Note: the PDK is modified. The flow below ran on IHP SG13G2 with a modified .lib file, in which the cells' delays, pin capacitances and power were randomly rescaled. The results are therefore not those of the original IHP SG13G2. The other PDK files (.lef, .gds, wire RC) are unchanged.

===== config.mk =====
export PLATFORM = ihp-sg13g2
export DESIGN_NAME = c2f_req_arb
export DESIGN_NICKNAME = d
export VERILOG_FILES = /design/src/rtl/c2f_req_arb.sv
export SDC_FILE = /design/constraint.sdc
export NUM_CORES = 1
export LEC_CHECK = 0
export BUFFER_PORTS_ARGS = -buffer_cell sg13g2_buf_2
export CORE_AREA = 25 25 377 240
export DETAILED_ROUTE_END_ITERATION = 10
export DIE_AREA = 0 0 402 265
export HOLD_SLACK_MARGIN = 0.06
export LIB_FILES = /design/modified/sg13g2_stdcell_typ_1p20V_25C.lib
export SLEW_MARGIN = 10
export SYNTH_ARGS = -nofsm -noshare
export SYNTH_HDL_FRONTEND = slang
export SYNTH_SLANG_ARGS = --single-unit

===== constraint.sdc =====
create_clock -name QClk -period 1.9 [get_ports QClk]
set_input_delay 0.095 -clock QClk [delete_from_list [all_inputs] [get_ports QClk]]
set_output_delay 0.095 -clock QClk [all_outputs]
set_load 0.05 [all_outputs]

===== src/rtl/c2f_req_arb.sv =====
// Purpose: buffers one memory request per GPC thread, issues them round-robin onto the C2F ring, routes RD_RSP back to the owning thread.
// Latency: thread request valid in cycle c -> ring request valid in c+2; ring response in n -> thread return in n+1.
// Backpressure: a thread is ready only with its buffer empty and no read pending; C2F_RspStall freezes issue and keeps buffers.
package c2f_req_arb_pkg;
    typedef enum logic [1:0] {
        RD     = 2'd0,
        WR     = 2'd1,
        RD_RSP = 2'd2,
        WR_RSP = 2'd3
    } t_opcode;

    typedef struct packed {
        t_opcode     opcode;
        logic [31:0] address;
        logic [31:0] data;
    } t_reqEntry;
endpackage

module c2f_req_arb
    import c2f_req_arb_pkg::*;
#(
    parameter int NUM_THREADS = 4,
    parameter int TID_W       = 2
) (
    input  logic                              QClk,
    input  logic                              RstQnnnH,
    input  logic [NUM_THREADS-1:0]            ThrReqValidQ103H,
    input  t_opcode [NUM_THREADS-1:0]         ThrReqOpcodeQ103H,
    input  logic [NUM_THREADS-1:0][31:0]      ThrReqAddressQ103H,
    input  logic [NUM_THREADS-1:0][31:0]      ThrReqDataQ103H,
    output logic [NUM_THREADS-1:0]            ThrReqReadyQnnnH,
    output logic [NUM_THREADS-1:0]            ThrRdPendQnnnH,
    output logic                              C2F_ReqValidQ500H,
    output t_opcode                           C2F_ReqOpcodeQ500H,
    output logic [TID_W-1:0]                  C2F_ReqThreadIDQ500H,
    output logic [31:0]                       C2F_ReqAddressQ500H,
    output logic [31:0]                       C2F_ReqDataQ500H,
    input  logic                              C2F_RspStall,
    input  logic                              C2F_RspValidQ502H,
    input  t_opcode                           C2F_RspOpcodeQ502H,
    input  logic [TID_W-1:0]                  C2F_RspThreadIDQ502H,
    input  logic [31:0]                       C2F_RspDataQ502H,
    output logic [NUM_THREADS-1:0]            ThrRspValidQ503H,
    output logic [31:0]                       ThrRspDataQ503H,
    output logic                              SpurRspQnnnH
);

    t_reqEntry [NUM_THREADS-1:0] reqBuf;
    logic [NUM_THREADS-1:0]      bufValid;
    logic [NUM_THREADS-1:0]      rdPend;
    logic [NUM_THREADS-1:0]      reqAccept;
    logic [TID_W-1:0]            rrPtr;
    logic [TID_W-1:0]            cand;
    logic [TID_W-1:0]            winTid;
    logic                        winVld;
    logic                        rspMatch;

    // Ready depends on registered state only, so a thread can never refill in the cycle its read returns.
    assign ThrReqReadyQnnnH = ~bufValid & ~rdPend;
    assign ThrRdPendQnnnH   = rdPend;
    assign reqAccept        = ThrReqValidQ103H & ThrReqReadyQnnnH;
    assign rspMatch         = C2F_RspValidQ502H && (C2F_RspOpcodeQ502H == RD_RSP)
                              && rdPend[C2F_RspThreadIDQ502H];

    // Round-robin pick: first buffered thread searching upward from the last winner, suppressed by stall.
    always_comb begin
        winVld = 1'b0;
        winTid = '0;
        cand   = '0;
        if (!C2F_RspStall) begin
            for (int i = 1; i <= NUM_THREADS; i++) begin
                cand = rrPtr + TID_W'(i);
                if (!winVld && bufValid[cand]) begin
                    winVld = 1'b1;
                    winTid = cand;
                end
            end
        end
    end

    // Per-thread single-entry buffers: fill on accept, drain on grant (never both for one thread).
    always_ff @(posedge QClk or negedge RstQnnnH) begin
        if (!RstQnnnH) begin
            bufValid <= '0;
            reqBuf   <= '0;
        end else begin
            for (int t = 0; t < NUM_THREADS; t++) begin
                if (reqAccept[t]) begin
                    bufValid[t] <= 1'b1;
                    reqBuf[t]   <= '{opcode:  ThrReqOpcodeQ103H[t],
                                     address: ThrReqAddressQ103H[t],
                                     data:    ThrReqDataQ103H[t]};
                end else if (winVld && (winTid == TID_W'(t))) begin
                    bufValid[t] <= 1'b0;
                end
            end
        end
    end

    // Outstanding-read tracking: set when a read is granted, cleared by its matching RD_RSP.
    always_ff @(posedge QClk or negedge RstQnnnH) begin
        if (!RstQnnnH) begin
            rdPend <= '0;
        end else begin
            for (int t = 0; t < NUM_THREADS; t++) begin
                if (winVld && (winTid == TID_W'(t)) && (reqBuf[t].opcode == RD)) begin
                    rdPend[t] <= 1'b1;
                end else if (rspMatch && (C2F_RspThreadIDQ502H == TID_W'(t))) begin
                    rdPend[t] <= 1'b0;
                end
            end
        end
    end

    // Ring request registers and round-robin pointer; pointer starts at the top so thread 0 wins first.
    always_ff @(posedge QClk or negedge RstQnnnH) begin
        if (!RstQnnnH) begin
            rrPtr                <= TID_W'(NUM_THREADS - 1);
            C2F_ReqValidQ500H    <= 1'b0;
            C2F_ReqOpcodeQ500H   <= RD;
            C2F_ReqThreadIDQ500H <= '0;
            C2F_ReqAddressQ500H  <= '0;
            C2F_ReqDataQ500H     <= '0;
        end else begin
            C2F_ReqValidQ500H <= winVld;
            if (winVld) begin
                rrPtr                <= winTid;
                C2F_ReqOpcodeQ500H   <= reqBuf[winTid].opcode;
                C2F_ReqThreadIDQ500H <= winTid;
                C2F_ReqAddressQ500H  <= reqBuf[winTid].address;
                C2F_ReqDataQ500H     <= reqBuf[winTid].data;
            end
        end
    end

    // Response return to the owning thread, plus a sticky flag for responses nobody was waiting for.
    always_ff @(posedge QClk or negedge RstQnnnH) begin
        if (!RstQnnnH) begin
            ThrRspValidQ503H <= '0;
            ThrRspDataQ503H  <= '0;
            SpurRspQnnnH     <= 1'b0;
        end else begin
            ThrRspValidQ503H <= rspMatch ? (NUM_THREADS'(1) << C2F_RspThreadIDQ502H) : '0;
            if (rspMatch) begin
                ThrRspDataQ503H <= C2F_RspDataQ502H;
            end
            if (C2F_RspValidQ502H && !rspMatch) begin
                SpurRspQnnnH <= 1'b1;
            end
        end
    end

endmodule

===== ihp-sg13g2_excerpts/config.mk =====
# From ihp-sg13g2/config.mk (excerpt)
# The design's config.mk overrides what is set with ?=.
export DONT_USE_CELLS += \
sg13g2_lgcp_1 \
sg13g2_sighold \
sg13g2_slgcp_1 \
sg13g2_dfrbp_2
export IO_PLACER_V ?= Metal2
export IO_PLACER_H ?= Metal3
export MIN_ROUTING_LAYER    ?= Metal2
export MAX_ROUTING_LAYER    ?= Metal5

===== ihp-sg13g2_excerpts/tech.lef =====
# From ihp-sg13g2/lef/sg13g2_tech.lef (excerpt)
LAYER Metal2
  TYPE ROUTING ;
  DIRECTION VERTICAL ;
  PITCH 0.48 ;
  WIDTH 0.20 ;
END Metal2
LAYER Metal3
  TYPE ROUTING ;
  DIRECTION HORIZONTAL ;
  PITCH 0.42 ;
  WIDTH 0.20 ;
END Metal3
LAYER Metal4
  TYPE ROUTING ;
  DIRECTION VERTICAL ;
  PITCH 0.48 ;
  WIDTH 0.20 ;
END Metal4
LAYER Metal5
  TYPE ROUTING ;
  DIRECTION HORIZONTAL ;
  PITCH 0.42 ;
  WIDTH 0.20 ;
END Metal5
# From ihp-sg13g2/lef/sg13g2_stdcell.lef (excerpt)
SITE CoreSite
  CLASS CORE ;
  SIZE 0.48 BY 3.78 ;
END CoreSite

===== ihp-sg13g2_excerpts/setRC.tcl =====
# From ihp-sg13g2/setRC.tcl (excerpt)
# Resistance in kohm and capacitance in pF, per um of wire. Final timing uses extracted values instead.
set_layer_rc -layer Metal2 -resistance 2.53519E-03 -capacitance 1.69121E-04
set_layer_rc -layer Metal3 -resistance 1.54329E-03 -capacitance 1.82832E-04
set_layer_rc -layer Metal4 -resistance 6.31424E-04 -capacitance 1.66454E-04
set_layer_rc -layer Metal5 -resistance 6.84051E-04 -capacitance 8.57431E-05
set_wire_rc -signal -resistance 2.07259E-03 -capacitance 1.73072E-04
set_wire_rc -clock -resistance 2.48603E-03 -capacitance 1.44812E-04

===== ihp-sg13g2_excerpts/modified/cells.lib =====
/* Modified .lib (not the original IHP SG13G2 values) */
/* An excerpt, not the whole library; the values are the modified ones that the flow read. It holds,
   for a selection of cell families, the type with the most instances after synthesis of the first
   run. Some cells of the worst setup path after synthesis of the first run are included. Some of
   that path's arcs have their delay table, with only the index points near the path's slews and
   loads. Of an arc's conditions, only those that set its delay on the path are kept. Further tables
   are examples, with their first few index points only. Everything else is left out. */
/* /design/modified/sg13g2_stdcell_typ_1p20V_25C.lib (modified) */
library (sg13g2_stdcell_typ_1p20V_25C) {
  delay_model : table_lookup;
  capacitive_load_unit (1,pf);
  leakage_power_unit : "1pW";
  time_unit : "1ns";
  voltage_unit : "1V";
  input_threshold_pct_fall : 50;
  input_threshold_pct_rise : 50;
  nom_voltage : 1.2;
  output_threshold_pct_fall : 50;
  output_threshold_pct_rise : 50;
  slew_lower_threshold_pct_fall : 20;
  slew_lower_threshold_pct_rise : 20;
  slew_upper_threshold_pct_fall : 80;
  slew_upper_threshold_pct_rise : 80;
  power_lut_template (POWER_7x7ds1) {
    variable_1 : input_transition_time;
    variable_2 : total_output_net_capacitance;
  }
  lu_table_template (TIMING_DELAY_7x7ds1) {
    variable_1 : input_net_transition;
    variable_2 : total_output_net_capacitance;
  }
  power_lut_template (passive_POWER_7x1ds1) {
    variable_1 : input_transition_time;
  }
  cell (sg13g2_a221oi_1) {
    area : 14.5152;
    cell_leakage_power : 132.599;
    pin (Y) {
      direction : "output";
      function : "!((A1*A2)+(B1*B2)+C1)";
      max_capacitance : 0.3;
      timing () {
        related_pin : "A1";
        timing_sense : negative_unate;
        timing_type : combinational;
        cell_rise (TIMING_DELAY_7x7ds1) {
          index_1 ("0.0186, 0.0966, 0.174");
          index_2 ("0.001, 0.0234, 0.039");
          values ( \
            "0.0950431, 0.273541, 0.39598", \
            "0.120272, 0.300642, 0.423385", \
            "0.137782, 0.32107, 0.444074" \
          );
        }
      }
      internal_power () {
        related_pin : "C1";
        rise_power (POWER_7x7ds1) {
          index_1 ("0.0186, 0.0966, 0.174");
          index_2 ("0.001, 0.0234");
          values ( \
            "0.00455288, 0.00493462", \
            "0.00437784, 0.00464266", \
            "0.00454228, 0.0046487" \
          );
        }
      }
    }
    pin (A1) {
      direction : "input";
      capacitance : 0.00329287;
    }
    pin (A2) {
      direction : "input";
      capacitance : 0.00333274;
    }
    pin (B1) {
      direction : "input";
      capacitance : 0.00324623;
    }
    pin (B2) {
      direction : "input";
      capacitance : 0.00335285;
    }
    pin (C1) {
      direction : "input";
      capacitance : 0.00317005;
    }
  }
  cell (sg13g2_and2_1) {
    area : 9.072;
    cell_leakage_power : 170.636;
    pin (X) {
      direction : "output";
      function : "(A*B)";
      max_capacitance : 0.3;
      timing () {
        related_pin : "A";
        timing_sense : positive_unate;
        timing_type : combinational;
        cell_rise (TIMING_DELAY_7x7ds1) {
          index_1 ("0.0186, 0.0966");
          index_2 ("0.001, 0.0234");
          values ( \
            "0.0729272, 0.14859", \
            "0.108336, 0.18507" \
          );
        }
      }
    }
    pin (A) {
      direction : "input";
      capacitance : 0.00325448;
    }
    pin (B) {
      direction : "input";
      capacitance : 0.00324623;
    }
  }
  cell (sg13g2_buf_1) {
    area : 7.2576;
    cell_leakage_power : 105.904;
    pin (X) {
      direction : "output";
      function : "A";
      max_capacitance : 0.3;
      timing () {
        related_pin : "A";
        timing_sense : positive_unate;
        timing_type : combinational;
        cell_fall (TIMING_DELAY_7x7ds1) {
          index_1 ("0.0186, 0.0966, 0.174");
          index_2 ("0.001, 0.0234");
          values ( \
            "0.060603, 0.124075", \
            "0.0983035, 0.163456", \
            "0.121234, 0.187984" \
          );
        }
      }
    }
    pin (A) {
      direction : "input";
      capacitance : 0.00237656;
    }
  }
  cell (sg13g2_dfrbpq_1) {
    area : 48.9888;
    cell_leakage_power : 367.572;
    pin (Q) {
      direction : "output";
      function : "IQ";
      max_capacitance : 0.3;
      timing () {
        related_pin : "CLK";
        timing_sense : non_unate;
        timing_type : rising_edge;
        cell_fall (TIMING_DELAY_7x7ds1) {
          index_1 ("0.0186, 0.0966");
          index_2 ("0.039, 0.0648, 0.108");
          values ( \
            "0.268104, 0.330945, 0.436098", \
            "0.309763, 0.372571, 0.477558" \
          );
        }
      }
    }
    pin (CLK) {
      direction : "input";
      capacitance : 0.00290816;
      internal_power () {
        rise_power (passive_POWER_7x1ds1) {
          index_1 ("0.0186, 0.0966");
          values ( \
            "0.0082851, 0.00799537" \
          );
        }
      }
    }
    pin (D) {
      direction : "input";
      capacitance : 0.0014906;
    }
    pin (RESET_B) {
      direction : "input";
      capacitance : 0.00534099;
    }
    ff (IQ,IQN) {
      clear : "RESET_B'";
      clocked_on : "CLK";
      next_state : "D";
    }
  }
  cell (sg13g2_inv_1) {
    area : 5.4432;
    cell_leakage_power : 49.1425;
    pin (Y) {
      direction : "output";
      function : "!(A)";
      max_capacitance : 0.3;
      timing () {
        related_pin : "A";
        timing_sense : negative_unate;
        timing_type : combinational;
        cell_rise (TIMING_DELAY_7x7ds1) {
          index_1 ("0.0186, 0.0966");
          index_2 ("0.001, 0.0234, 0.039");
          values ( \
            "0.0150122, 0.0619747, 0.09354", \
            "0.0290784, 0.0929867, 0.12581" \
          );
        }
      }
    }
    pin (A) {
      direction : "input";
      capacitance : 0.00275275;
    }
  }
  cell (sg13g2_mux2_1) {
    area : 18.144;
    cell_leakage_power : 320.241;
    pin (X) {
      direction : "output";
      function : "(!S*A0)+(S*A1)";
      max_capacitance : 0.3;
      timing () {
        related_pin : "S";
        timing_sense : negative_unate;
        timing_type : combinational;
        when : "(A0 * !A1)";
        cell_rise (TIMING_DELAY_7x7ds1) {
          index_1 ("0.0186, 0.0966, 0.174");
          index_2 ("0.001, 0.0234");
          values ( \
            "0.107473, 0.171868", \
            "0.138443, 0.202934", \
            "0.157703, 0.22217" \
          );
        }
      }
      internal_power () {
        related_pin : "S";
        rise_power (POWER_7x7ds1) {
          index_1 ("0.0186, 0.0966, 0.174");
          index_2 ("0.001, 0.0234, 0.039");
          values ( \
            "0.0056276, 0.00586357, 0.00588062", \
            "0.00557097, 0.00579497, 0.00583118", \
            "0.00555162, 0.00573173, 0.00576992" \
          );
        }
      }
    }
    pin (A0) {
      direction : "input";
      capacitance : 0.00314202;
    }
    pin (A1) {
      direction : "input";
      capacitance : 0.00325961;
    }
    pin (S) {
      direction : "input";
      capacitance : 0.00570685;
    }
  }
  cell (sg13g2_nand2_1) {
    area : 7.2576;
    cell_leakage_power : 63.3716;
    pin (Y) {
      direction : "output";
      function : "!(A*B)";
      max_capacitance : 0.3;
      timing () {
        related_pin : "B";
        timing_sense : negative_unate;
        timing_type : combinational;
        cell_fall (TIMING_DELAY_7x7ds1) {
          index_1 ("0.3294, 0.6408, 1.263");
          index_2 ("0.001, 0.0234, 0.039");
          values ( \
            "0.0646332, 0.17331, 0.226586", \
            "0.0817075, 0.229106, 0.294732", \
            "0.10597, 0.311603, 0.397901" \
          );
        }
      }
    }
    pin (A) {
      direction : "input";
      capacitance : 0.00372285;
    }
    pin (B) {
      direction : "input";
      capacitance : 0.00384177;
    }
  }
  cell (sg13g2_nor2_1) {
    area : 7.2576;
    cell_leakage_power : 60.5342;
    pin (Y) {
      direction : "output";
      function : "!(A+B)";
      max_capacitance : 0.3;
      timing () {
        related_pin : "B";
        timing_sense : negative_unate;
        timing_type : combinational;
        cell_rise (TIMING_DELAY_7x7ds1) {
          index_1 ("0.174, 0.3294");
          index_2 ("0.0234, 0.039, 0.0648");
          values ( \
            "0.177337, 0.245947, 0.357476", \
            "0.221149, 0.296853, 0.41193" \
          );
        }
      }
    }
    pin (A) {
      direction : "input";
      capacitance : 0.00294946;
    }
    pin (B) {
      direction : "input";
      capacitance : 0.00283149;
    }
  }
  cell (sg13g2_o21ai_1) {
    area : 9.072;
    cell_leakage_power : 115.242;
    pin (Y) {
      direction : "output";
      function : "!((A1+A2)*B1)";
      max_capacitance : 0.3;
      timing () {
        related_pin : "A1";
        timing_sense : negative_unate;
        timing_type : combinational;
        cell_rise (TIMING_DELAY_7x7ds1) {
          index_1 ("0.0186, 0.0966");
          index_2 ("0.001, 0.0234, 0.039");
          values ( \
            "0.0594889, 0.199028, 0.294576", \
            "0.08486, 0.227868, 0.323668" \
          );
        }
      }
    }
    pin (A1) {
      direction : "input";
      capacitance : 0.00458531;
    }
    pin (A2) {
      direction : "input";
      capacitance : 0.00454322;
    }
    pin (B1) {
      direction : "input";
      capacitance : 0.0043651;
    }
  }
  cell (sg13g2_or2_1) {
    area : 9.072;
    cell_leakage_power : 160.853;
    pin (X) {
      direction : "output";
      function : "(A+B)";
      max_capacitance : 0.3;
      timing () {
        related_pin : "A";
        timing_sense : positive_unate;
        timing_type : combinational;
        cell_rise (TIMING_DELAY_7x7ds1) {
          index_1 ("0.0186, 0.0966");
          index_2 ("0.001, 0.0234");
          values ( \
            "0.0479117, 0.10399", \
            "0.0795008, 0.136024" \
          );
        }
      }
    }
    pin (A) {
      direction : "input";
      capacitance : 0.00271563;
    }
    pin (B) {
      direction : "input";
      capacitance : 0.00252683;
    }
  }
}

The following results are with the modified .lib, not the original.
Cells and area after synthesis of the first run, for the excerpt's cell types:

Cells by type
* dfrbpq_1: number 380, area 18615.7 um^2
* mux2_1: number 342, area 6205.2 um^2
* a221oi_1: number 68, area 987.0 um^2
* nand2_1: number 60, area 435.5 um^2
* inv_1: number 55, area 299.4 um^2
* buf_1: number 42, area 304.8 um^2
* nor2_1: number 32, area 232.2 um^2
* and2_1: number 22, area 199.6 um^2
* o21ai_1: number 10, area 90.7 um^2
* or2_1: number 1, area 9.1 um^2
* other types (18): number 188, area 2147.6 um^2
* all cells: number 1200, area 29526.9 um^2

Slew, load and delay along the worst setup path after synthesis of the first run:

Ideal clock, no wire load.

* path kind: flip-flop to flip-flop
* launch clock arrival: 0.0000 ns

Arcs
* dfrbpq_1: arc CLK -> Q, edge in and out rise -> fall, input transition 0.0000 ns, fanout 5, load 0.0621 pF, arc delay 0.3145 ns, arrival at the output 0.3145 ns
* nor2_1: arc B -> Y, edge in and out fall -> rise, input transition 0.2135 ns, fanout 2, load 0.0540 pF, arc delay 0.3242 ns, arrival at the output 0.6387 ns
* nand2_1: arc B -> Y, edge in and out rise -> fall, input transition 0.3459 ns, fanout 1, load 0.0024 pF, arc delay 0.0722 ns, arrival at the output 0.7109 ns
* buf_1: arc A -> X, edge in and out fall -> fall, input transition 0.0461 ns, fanout 4, load 0.0097 pF, arc delay 0.0989 ns, arrival at the output 0.8098 ns
* buf_2: arc A -> X, edge in and out fall -> fall, input transition 0.0466 ns, fanout 10, load 0.0477 pF, arc delay 0.1576 ns, arrival at the output 0.9675 ns
* buf_2: arc A -> X, edge in and out fall -> fall, input transition 0.0960 ns, fanout 10, load 0.0566 pF, arc delay 0.1965 ns, arrival at the output 1.1640 ns
* mux2_1: arc S -> X, edge in and out fall -> rise, input transition 0.1114 ns, fanout 1, load 0.0015 pF, arc delay 0.1435 ns, arrival at the output 1.3075 ns

* arrival: 1.3075 ns
* required time: 1.7709 ns
* setup slack: 0.4634 ns

The following results are with the modified .lib, not the original.
==> impl_metrics.tcl, run 1 <==
set metrics [dict create \
    power_density_nw_per_um2 707.3 \
    cp.required_ns 2.09 \
    yosysUniqueCellTypes 28 \
    rows 56 \
    numCtsBuffers 57 \
    cap_violations 0 \
    final_nets 2413 \
    cp_max_fo 7 \
    synthFlopType "dfrbpq_1" \
    clockPowerShare 0.181 \
    synth.ff_latch_count 380 \
    cts.sinks 380 \
    worstMarginPinSlew_ns 0.3656 \
    dp.cells 1738 \
    reg2reg_from "bufValid[1]" \
    antenna_left 0 \
    route.metal4.wl_mm 2.964 \
    arrival_ns 1.95 \
    fin_crit_sh 0.9286 \
    die_y_um 265 \
    synth_top_area_share 0.6305 \
    drt_iter0_markers 809 \
    synth.area.top_cells "dfrbpq_1, mux2_1, a221oi_1" \
    cts.htree.levels 3 \
    hold_violations 0 \
    coreArea_um2 74380 \
    grt_max_degree 9 \
    cts_resized 0 \
    finalNonFillerCells 2104 \
    hp-start "ThrReqValidQ103H[3]" \
    p_sw_frac 0.3596 \
    grt-ovfl-total 0 \
    postLayoutCoreUtil 0.5630 \
    wl_per_cell_um 39.45 \
    synthesis.nets 1508 \
    syn-cell-area_um2 29530 \
    gp_congestion 0.5417 \
    netlist_instances 1200 \
    die_w_um 402 \
    drv_fanout 0 \
    setup.worst_path.start "bufValid[1]" \
    io_pins 422 \
    synthTopCellsByCount "dfrbpq_1, mux2_1, a221oi_1, a22oi_1, nand2_1" \
    clk_pin_slew_ns 0.03 \
    crit_type "flop to flop" \
    antenna_found_initial 0 \
    viasPerCell 6.308 \
    grt_pass1_wl_mm 118.6 \
    path_buf_inv 3 \
    internal_power_uw 18960 \
    ir_drop_mv 12.25 \
    setup_tns_ns 0 \
    crit_top_cell "buf_2" \
    start_util 0.3970 \
    skew_ns 0.009594 \
    vias 13270 \
    drt-total-wl_mm 83.01 \
    cpMaxStageDelayCell "a221oi_1" \
    grt_pass1_vias 14410 \
    min_path_type "primary input to flop" \
    holdWs_ns 0.1545 \
    slew_viol_final 0 \
    p_comb_frac 0.350 \
    final.setup.worst_slack_ns 0.1356 \
    drc 0 \
    switchingPower_uw 10650 \
    avgSynthCellArea_um2 24.61 \
    drtPass1Iterations 5 \
    slew-limit-headroom 0.8542 \
    track_usage 0.09895 \
    leakage_uw 1.956 \
    nWellTaps 0 \
    wl_metal3_mm 34.76 \
    fmax_mhz 566.8 \
    status "completed" \
    dieArea_um2 106500 \
    timing.final.setup_violations 0 \
    antenna_cells 0 \
    port_buffers 421 \
    ys_warn_count 1 \
    seq_area_frac_synth 0.6305 \
    start_kind "flop" \
    cpPeakStageDelay_ns 0.34 \
    rsz0062_at_grt "no" \
    yosysTopAreaCell "dfrbpq_1" \
    clk_path_buf_depth 3 \
    crit_chain "inv_2, o21ai_1, a221oi_1, buf_2, buf_2, mux2_1, nand2_1, a22oi_1" \
    area_delta_synth_final_pct 41.81 \
    dp_slack_ns 0.05659 \
    power_frac_seq 0.469 \
    wl_metal2_mm 45.29 \
    worstSkewPairLatency_ns 0.33 \
    drive_above_1_share 0.2614 \
    end_kind "flop" \
    cts_tree "done" \
    rrSetupSlack_ns 0.14 \
    yosysMostFrequentCell "dfrbpq_1" \
    period_needed_ns 1.764 \
    dpl.hpwl_mm 62.47 \
    critPathTopFamily "buffers and inverters" \
    cts-root-buf "buf_16" \
]
-- worst register-to-register path, stage delays in order, from the launching register on --
cell and delay (ns):
dfrbpq_1 0.24, inv_2 0.07, o21ai_1 0.11, a221oi_1 0.34, buf_2 0.30, buf_2 0.26, mux2_1 0.20, nand2_1 0.03
a22oi_1 0.06
-- power groups by stage --
stage | clock network (uW) | logic (uW) | registers (uW)
finish | 5370 | 10400 | 13900
global route | 5680 | 11200 | 14200
CTS | 5400 | 10300 | 13900
detailed placement | 0 | 9950 | 13900
global placement | 0 | 9760 | 13900
floorplan | 0 | 5330 | 15100
-- state kept, by name, summed over array words and instances (netlist names) --
signal,cells
ThrRspValidQ503H,4
ThrRdPendQnnnH,4
SpurRspQnnnH,1
C2F_ReqOpcodeQ500H,2
bufValid,4
reqBuf,264
C2F_ReqValidQ500H,1
rrPtr,2
C2F_ReqDataQ500H,32
C2F_ReqThreadIDQ500H,2
C2F_ReqAddressQ500H,32
ThrRspDataQ503H,32
-- cells in the final DEF, fill, tap and decap left out --
cell type / Yosys / routed
inv_4: 0 / 1
buf_4: 6 / 19
nand3_1: 3 / 3
dfrbpq_1: 380 / 380
o21ai_1: 10 / 10
mux4_1: 1 / 1
nor2_1: 32 / 32
inv_1: 55 / 55
nand2_2: 1 / 1
buf_8: 10 / 8
a21o_1: 7 / 7
buf_1: 42 / 146
and2_1: 22 / 22
nand2b_1: 2 / 2
a22oi_1: 66 / 66
mux2_1: 342 / 342
inv_2: 2 / 2
dlygate4sd3_1: 0 / 306
nor3_2: 1 / 1
nor3_1: 3 / 3
nand2_1: 60 / 60
nor2b_1: 3 / 3
or2_1: 1 / 1
a21oi_2: 1 / 1
a221oi_1: 68 / 68
nor4_1: 2 / 2
a21oi_1: 24 / 24
and3_1: 21 / 21
nor2_2: 1 / 1
buf_2: 34 / 459
buf_16: 0 / 57
-- kinds of logic after synthesis --
| kind of cell | after synthesis | synth area share |
|---|---|---|
| AND/OR/NAND/NOR | 152 | 0.04412 |
| AO/OA/AOI/OAI | 176 | 0.07163 |
| buffers and inverters | 149 | 0.04234 |
| flip-flops | 380 | 0.6305 |
| multiplexers | 343 | 0.2114 |
-- metrics by stage --
step                      total power (uW)  cell area (um^2)
after global routing                 31090             41870
after floorplan                      20460             29530
final                                29620             41870
after global placement               23640             34270
after detailed placement             23860             34270
after CTS                            29590             41860
-- metal layers --
metal	up-vias	part of all wire	track usage
Metal2	6434	0.55	0.2501
Metal3	378	0.42	0.1520
Metal4	2	0.036	0.004027
Metal1	6458	-	-
Metal5	-	0.000036	0
-- final timing paths --
| path | end | depth (start not counted) |
|---|---|---|
| worst max register to register | C2F_ReqAddressQ500H[13] | 8 |
| worst min register to register | C2F_ReqAddressQ500H[25] | 2 |
| worst min-delay path | reqBuf[242] | 3 |
| worst max-delay path | C2F_ReqAddressQ500H[13] | 8 |
| min in group asynchronous | reqBuf[179] | 2 |
| max in group asynchronous | C2F_ReqDataQ500H[12] | 4 |
-- repair_timing --
action                                  in CTS  in global routing
endpoints found under the setup margin       0                 21
hold buffers                               306                  0
setup buffers                                0                  2
endpoints found under the hold margin      307                  0
-- final cells by class --
class | instances | area, um^2
Fill cell | 3604 | 32500
Sequential cell | 380 | 18620
Timing Repair Buffer | 938 | 10690
Multi-Input combinational cell | 671 | 9663
Clock buffer | 57 | 2586
Inverter | 57 | 313.9
Clock inverter | 1 | 10.89
Note: power is estimated with default switching activity, not from simulation.
==> run 2: changes to the inputs <==
--- a/config.mk
+++ b/config.mk
@@ -9,6 +9,7 @@
 export CORE_AREA = 25 25 377 240
 export DETAILED_ROUTE_END_ITERATION = 10
 export DIE_AREA = 0 0 402 265
+export GPL_TIMING_DRIVEN = 0
 export HOLD_SLACK_MARGIN = 0.06
 export LIB_FILES = /design/modified/sg13g2_stdcell_typ_1p20V_25C.lib
 export SLEW_MARGIN = 10
The following results are with the modified .lib, not the original.
==> run 2 against run 1 <==
Combinational power rose by 9%. Sequential power barely moved. Core utilization rose by 0.28 points. Cell count rose by 1.1%. Hold slack improved by 0.15 ns. Wire length rose by 9.7%. Via count rose by 0.84%. Largest power group unchanged.
==> impl_metrics.tcl, run 2 (same netlist as run 1, synthesis figures left out) <==
set metrics [dict create \
    status "completed" \
    cpPeakStageDelay_ns 0.25 \
    viasPerCell 6.292 \
    final.setup.worst_slack_ns 0.08669 \
    cts_tree "done" \
    holdPathEnd "C2F_ReqDataQ500H[19]" \
    postPlaceCellArea_um2 34380 \
    dieArea_um2 106500 \
    fin_crit_sh 0.9544 \
    critPathTopFamily "buffers and inverters" \
    end_kind "flop" \
    hold_violations 0 \
    drive_above_1_share 0.2642 \
    drt-total-wl_mm 91.07 \
    grt_max_degree 9 \
    clk_path_buf_depth 3 \
    crit_chain "inv_2, o21ai_1, a221oi_1, buf_2, nor3_2, buf_8, buf_4, buf_8, buf_4, a221oi_1, a22oi_1" \
    r2r_end "C2F_ReqAddressQ500H[11]" \
    vias 13380 \
    arrival_ns 2.00 \
    reg2reg_depth 11 \
    io_pins 422 \
    hold_depth 2 \
    timing.final.setup_violations 0 \
    largest_reg_flops 264 \
    drt_iter0_markers 1001 \
    cp.required_ns 2.09 \
    period_needed_ns 1.813 \
    start_kind "flop" \
    drc 0 \
    cpMaxStageDelayCell "dfrbpq_2" \
    postLayoutCoreUtil 0.5658 \
    path_buf_inv 6 \
    grt_pass1_wl_mm 127.9 \
    clk_pin_slew_ns 0.03 \
    fmax_mhz 551.5 \
    drv_fanout 0 \
    rsz0062_at_grt "no" \
    reg2reg_from "bufValid[1]" \
    antenna_cells 0 \
    worstMarginPinSlew_ns 0.4490 \
    slew_viol_final 0 \
    numCtsBuffers 57 \
    nWellTaps 0 \
    worstSkewPairLatency_ns 0.34 \
    cp_max_fo 8 \
    port_buffers 419 \
    final_nets 2436 \
    cts.htree.levels 3 \
    grt_pass1_vias 14420 \
    ir_drop_mv 17.27 \
    antenna_left 0 \
    dpl.hpwl_mm 69.97 \
    hp-start "C2F_ReqDataQ500H[19]" \
    die_w_um 402 \
    rows 56 \
    track_usage 0.1091 \
    multi_input_area_um2 9663 \
    wl_metal2_mm 50.20 \
    setup.worst_path.start "bufValid[1]" \
    cts.sinks 380 \
    fin_total_pwr_uw 30470 \
    dp_slack_ns -0.5735 \
    fill_cells 3604 \
    start_util 0.3970 \
    cts-root-buf "buf_16" \
    coreArea_um2 74380 \
    final_cell_mix "buf_2, dfrbpq_1, mux2_1, dlygate4sd3_1, buf_1" \
    skew_ns 0.01025 \
    wl_per_cell_um 42.81 \
    grt-ovfl-total 0 \
    min_path_type "flop to flop" \
    final_common_cell "buf_2" \
    slew-limit-headroom 0.8209 \
    rrSetupSlack_ns 0.09 \
    die_y_um 265 \
    route.metal4.wl_mm 2.432 \
    final_area_um2 42080 \
    wl_metal3_mm 38.42 \
    leakage_uw 1.952 \
    power_density_nw_per_um2 724.0 \
    register_area_um2 18620 \
    gp_congestion 0.5380 \
    drtPass1Iterations 5 \
    crit_type "flop to flop" \
    antenna_found_initial 0 \
    top_register "reqBuf" \
    cap_violations 0 \
    area_delta_synth_final_pct 42.51 \
]
## run 2: changes by cell type in the layout (fill, tap and decap cells not counted), sizes merged
cell | before | now
buf | 689 | 713
dlygate4sd3 | 306 | 305
## run 2: worst register-to-register path, stage by stage, from the launching register on
cell      delay, ns
dfrbpq_2       0.25
inv_2          0.06
o21ai_1        0.14
a221oi_1       0.11
buf_2          0.13
nor3_2         0.13
buf_8          0.15
buf_4          0.18
buf_8          0.13
buf_4          0.15
a221oi_1       0.12
a22oi_1        0.10
## run 2: worst max path at each step
stage	to	slack, ns	cells after the start
finish	C2F_ReqAddressQ500H[11]	0.09	11
floorplan	reqBuf[156]	0.46	6
global placement	C2F_ReqAddressQ500H[5]	-4.13	1
CTS	C2F_ReqAddressQ500H[29]	0.009	11
detailed placement	C2F_ReqAddressQ500H[15]	-0.57	11
global route	C2F_ReqAddressQ500H[29]	0.01	11
## run 2: power breakdown
| group | switching [uW] | internal (uW) |
|---|---|---|
| clock | 2490 | 2920 |
| combinational | 7230 | 4040 |
| sequential | 1530 | 12300 |
## run 2: what timing repair did
item,CTS,global route
resized for setup,28,13
hold endpoints to repair,306,0
setup endpoints to repair,112,103
hold buffers,305,0
setup buffers,0,1
pin swaps,0,1
## run 2: final cells by class
class | count | area share
buffer | 92 | 0.02225
clock buffer | 57 | 0.06144
clock inverter | 1 | 0.0002587
inverter | 57 | 0.007459
multi-input combinational | 671 | 0.2296
sequential | 380 | 0.4424
timing repair buffer | 869 | 0.2365
## run 2: metal layers
metal,part of all wire,track usage
Metal3,0.42,0.1687
Metal4,0.027,0.004306
Metal2,0.55,0.2745
Metal5,0.00015,0
## run 2: through the flow
stage                     hold slack, ns  setup TNS (ns)  cells
after CTS                         0.2695               0   2126
after detailed placement          0.2809          -36.87   1763
after global routing              0.3120               0   2127
after global placement            0.2766        -1493.98   1619
after floorplan                   0.1508               0   1200
final                             0.3003               0   2127
==> run 3: changes to the inputs <==
--- a/config.mk
+++ b/config.mk
@@ -6,9 +6,9 @@
 export NUM_CORES = 1
 export LEC_CHECK = 0
 export BUFFER_PORTS_ARGS = -buffer_cell sg13g2_buf_2
-export CORE_AREA = 25 25 377 240
+export CORE_AREA = 25 25 286 314
 export DETAILED_ROUTE_END_ITERATION = 10
-export DIE_AREA = 0 0 402 265
+export DIE_AREA = 0 0 311 339
 export GPL_TIMING_DRIVEN = 0
 export HOLD_SLACK_MARGIN = 0.06
 export LIB_FILES = /design/modified/sg13g2_stdcell_typ_1p20V_25C.lib
The following results are with the modified .lib, not the original.
==> run 3 against run 2 <==
Register-to-register slack is essentially flat. Combinational power is essentially flat. Hold slack got worse by 0.18 ns. Sequential power barely moved. Core utilization decreased by 0.30 points.
==> impl_metrics.tcl, run 3 (same netlist as run 1, synthesis figures left out) <==
set metrics [dict create \
    power_frac_seq 0.455 \
    dpl.hpwl_mm 69.27 \
    clk_pin_slew_ns 0.03 \
    worstMarginPinSlew_ns 0.4595 \
    nWellTaps 0 \
    crit_type "flop to flop" \
    final_nets 2436 \
    cts.sinks 380 \
    multi_input_area_um2 9663 \
    cpMaxStageDelayCell "buf_4" \
    min_path_type "primary input to flop" \
    final_common_cell "buf_2" \
    route.metal4.wl_mm 2.571 \
    dieArea_um2 105400 \
    cp.required_ns 2.09 \
    die_y_um 339 \
    grt_pass1_vias 14560 \
    holdWs_ns 0.1249 \
    cts.htree.levels 3 \
    viasPerCell 6.354 \
    fmax_mhz 555.7 \
    port_buffers 419 \
    status "completed" \
    antenna_left 0 \
    die_w_um 311 \
    fin_crit_sh 0.9471 \
    slew-limit-headroom 0.8167 \
    wl_per_cell_um 43.07 \
    wl_metal3_mm 40.93 \
    skew_ns 0.005967 \
    switchingPower_uw 11120 \
    antenna_cells 0 \
    worstSkewPairLatency_ns 0.33 \
    end_kind "flop" \
    start_util 0.3951 \
    drt-total-wl_mm 91.61 \
    timing.final.setup_violations 0 \
    drc 0 \
    p_comb_frac 0.369 \
    period_needed_ns 1.800 \
    cts-root-buf "buf_16" \
    grt_max_degree 9 \
    p_sw_frac 0.3667 \
    crit_chain "buf_4, nand2b_1, a21oi_1, a221oi_1, buf_2, buf_8, buf_4, buf_8, buf_2, mux2_1, nand2_1, a22oi_1" \
    largest_reg_flops 264 \
    leakage_uw 1.970 \
    ir_drop_mv 14.67 \
    track_usage 0.1102 \
    grt-ovfl-total 0 \
    top_register "reqBuf" \
    cap_violations 0 \
    arrival_ns 1.99 \
    rows 76 \
    drive_above_1_share 0.2670 \
    vias 13520 \
    clockPowerShare 0.176 \
    drv_fanout 0 \
    cts_tree "done" \
    hold_violations 0 \
    register_area_um2 18620 \
    cpPeakStageDelay_ns 0.21 \
    dp.cells 1764 \
    finalNonFillerCells 2127 \
    fill_cells 3622 \
    drtPass1Iterations 5 \
    wl_metal2_mm 48.07 \
    final_cell_mix "buf_2, dfrbpq_1, mux2_1, dlygate4sd3_1, buf_1" \
    grt_pass1_wl_mm 128.8 \
    slew_viol_final 0 \
    gp_congestion 0.5873 \
    antenna_found_initial 0 \
    coreArea_um2 74740 \
    numCtsBuffers 57 \
    internal_power_uw 19200 \
    area_delta_synth_final_pct 42.45 \
    clk_path_buf_depth 3 \
    start_kind "flop" \
    io_pins 422 \
    cp_max_fo 8 \
    power_density_nw_per_um2 721.0 \
    drt_iter0_markers 889 \
]
## run 3: area by class of cell
class | count | area share
repair buffers | 870 | 0.2363
multi-input cells | 671 | 0.2297
flip-flops and latches | 380 | 0.4427
clock buffers | 57 | 0.06147
clock inverters | 1 | 0.0002588
inverters | 57 | 0.007462
plain buffers | 91 | 0.02209
## run 3: critical path: cells and delay by family, from the launching register on
kind,cells,cell delay [ns]
buf+inv,6,0.95
compound gates,3,0.23
mux,1,0.20
flops,1,0.19
simple gates,2,0.09
## run 3: power by group through the flow
stage | combinational (uW) | sequential, uW | clock [uW]
2_1_floorplan | 5330 | 15100 | 0
6_report | 11200 | 13800 | 5350
4_1_cts | 11100 | 13700 | 5390
3_3_place_gp | 10100 | 13900 | 0
3_5_place_dp | 10700 | 13800 | 0
5_1_grt | 12100 | 14100 | 5660
## run 3: worst paths after layout
| check | cells past startpoint | slack [ns] | end | start |
|---|---|---|---|---|
| setup / recovery | 12 | 0.10 | C2F_ReqAddressQ500H[4] | bufValid[2] |
| hold / removal | 3 | 0.12 | bufValid[0] | C2F_RspStall |
| setup reg to reg | 12 | 0.10 | C2F_ReqAddressQ500H[4] | bufValid[2] |
| hold reg to reg | 2 | 0.30 | C2F_ReqDataQ500H[15] | C2F_ReqDataQ500H[15] |
| max in group asynchronous | 7 | 0.18 | reqBuf[63] | RstQnnnH |
| min in group asynchronous | 3 | 0.49 | bufValid[3] | RstQnnnH |
## run 3: layer usage
metal,GRT usage,vias to the layer above,share of wire
Metal5,0,-,0.00041
Metal4,0.002192,2,0.028
Metal3,0.1759,341,0.45
Metal2,0.2722,6668,0.52
Metal1,-,6505,-
## run 3: per-stage QoR
| step | TNS (ns) | util | worst slack [ns] | cell area, um^2 | power (uW) |
|---|---|---|---|---|---|
| after global placement | -1478.66 | 0.4460 | -4.090 | 33330 | 23930 |
| after floorplan | 0 | - | 0.4634 | 29530 | 20460 |
| after global routing | -0.01368 | 0.5628 | -0.006818 | 42060 | 31820 |
| after detailed placement | -45.23 | 0.4600 | -0.5049 | 34380 | 24510 |
| after CTS | 0 | 0.5622 | 0.002555 | 42020 | 30230 |
| final | 0 | 0.5628 | 0.1005 | 42060 | 30330 |
## run 3: timing repair
action | in CTS | in global routing
hold buffers | 304 | 0
pin swaps | 0 | 1
resized for setup | 30 | 14
hold endpoints to repair | 305 | 0
setup buffers | 0 | 2
endpoints found under the setup margin | 138 | 96
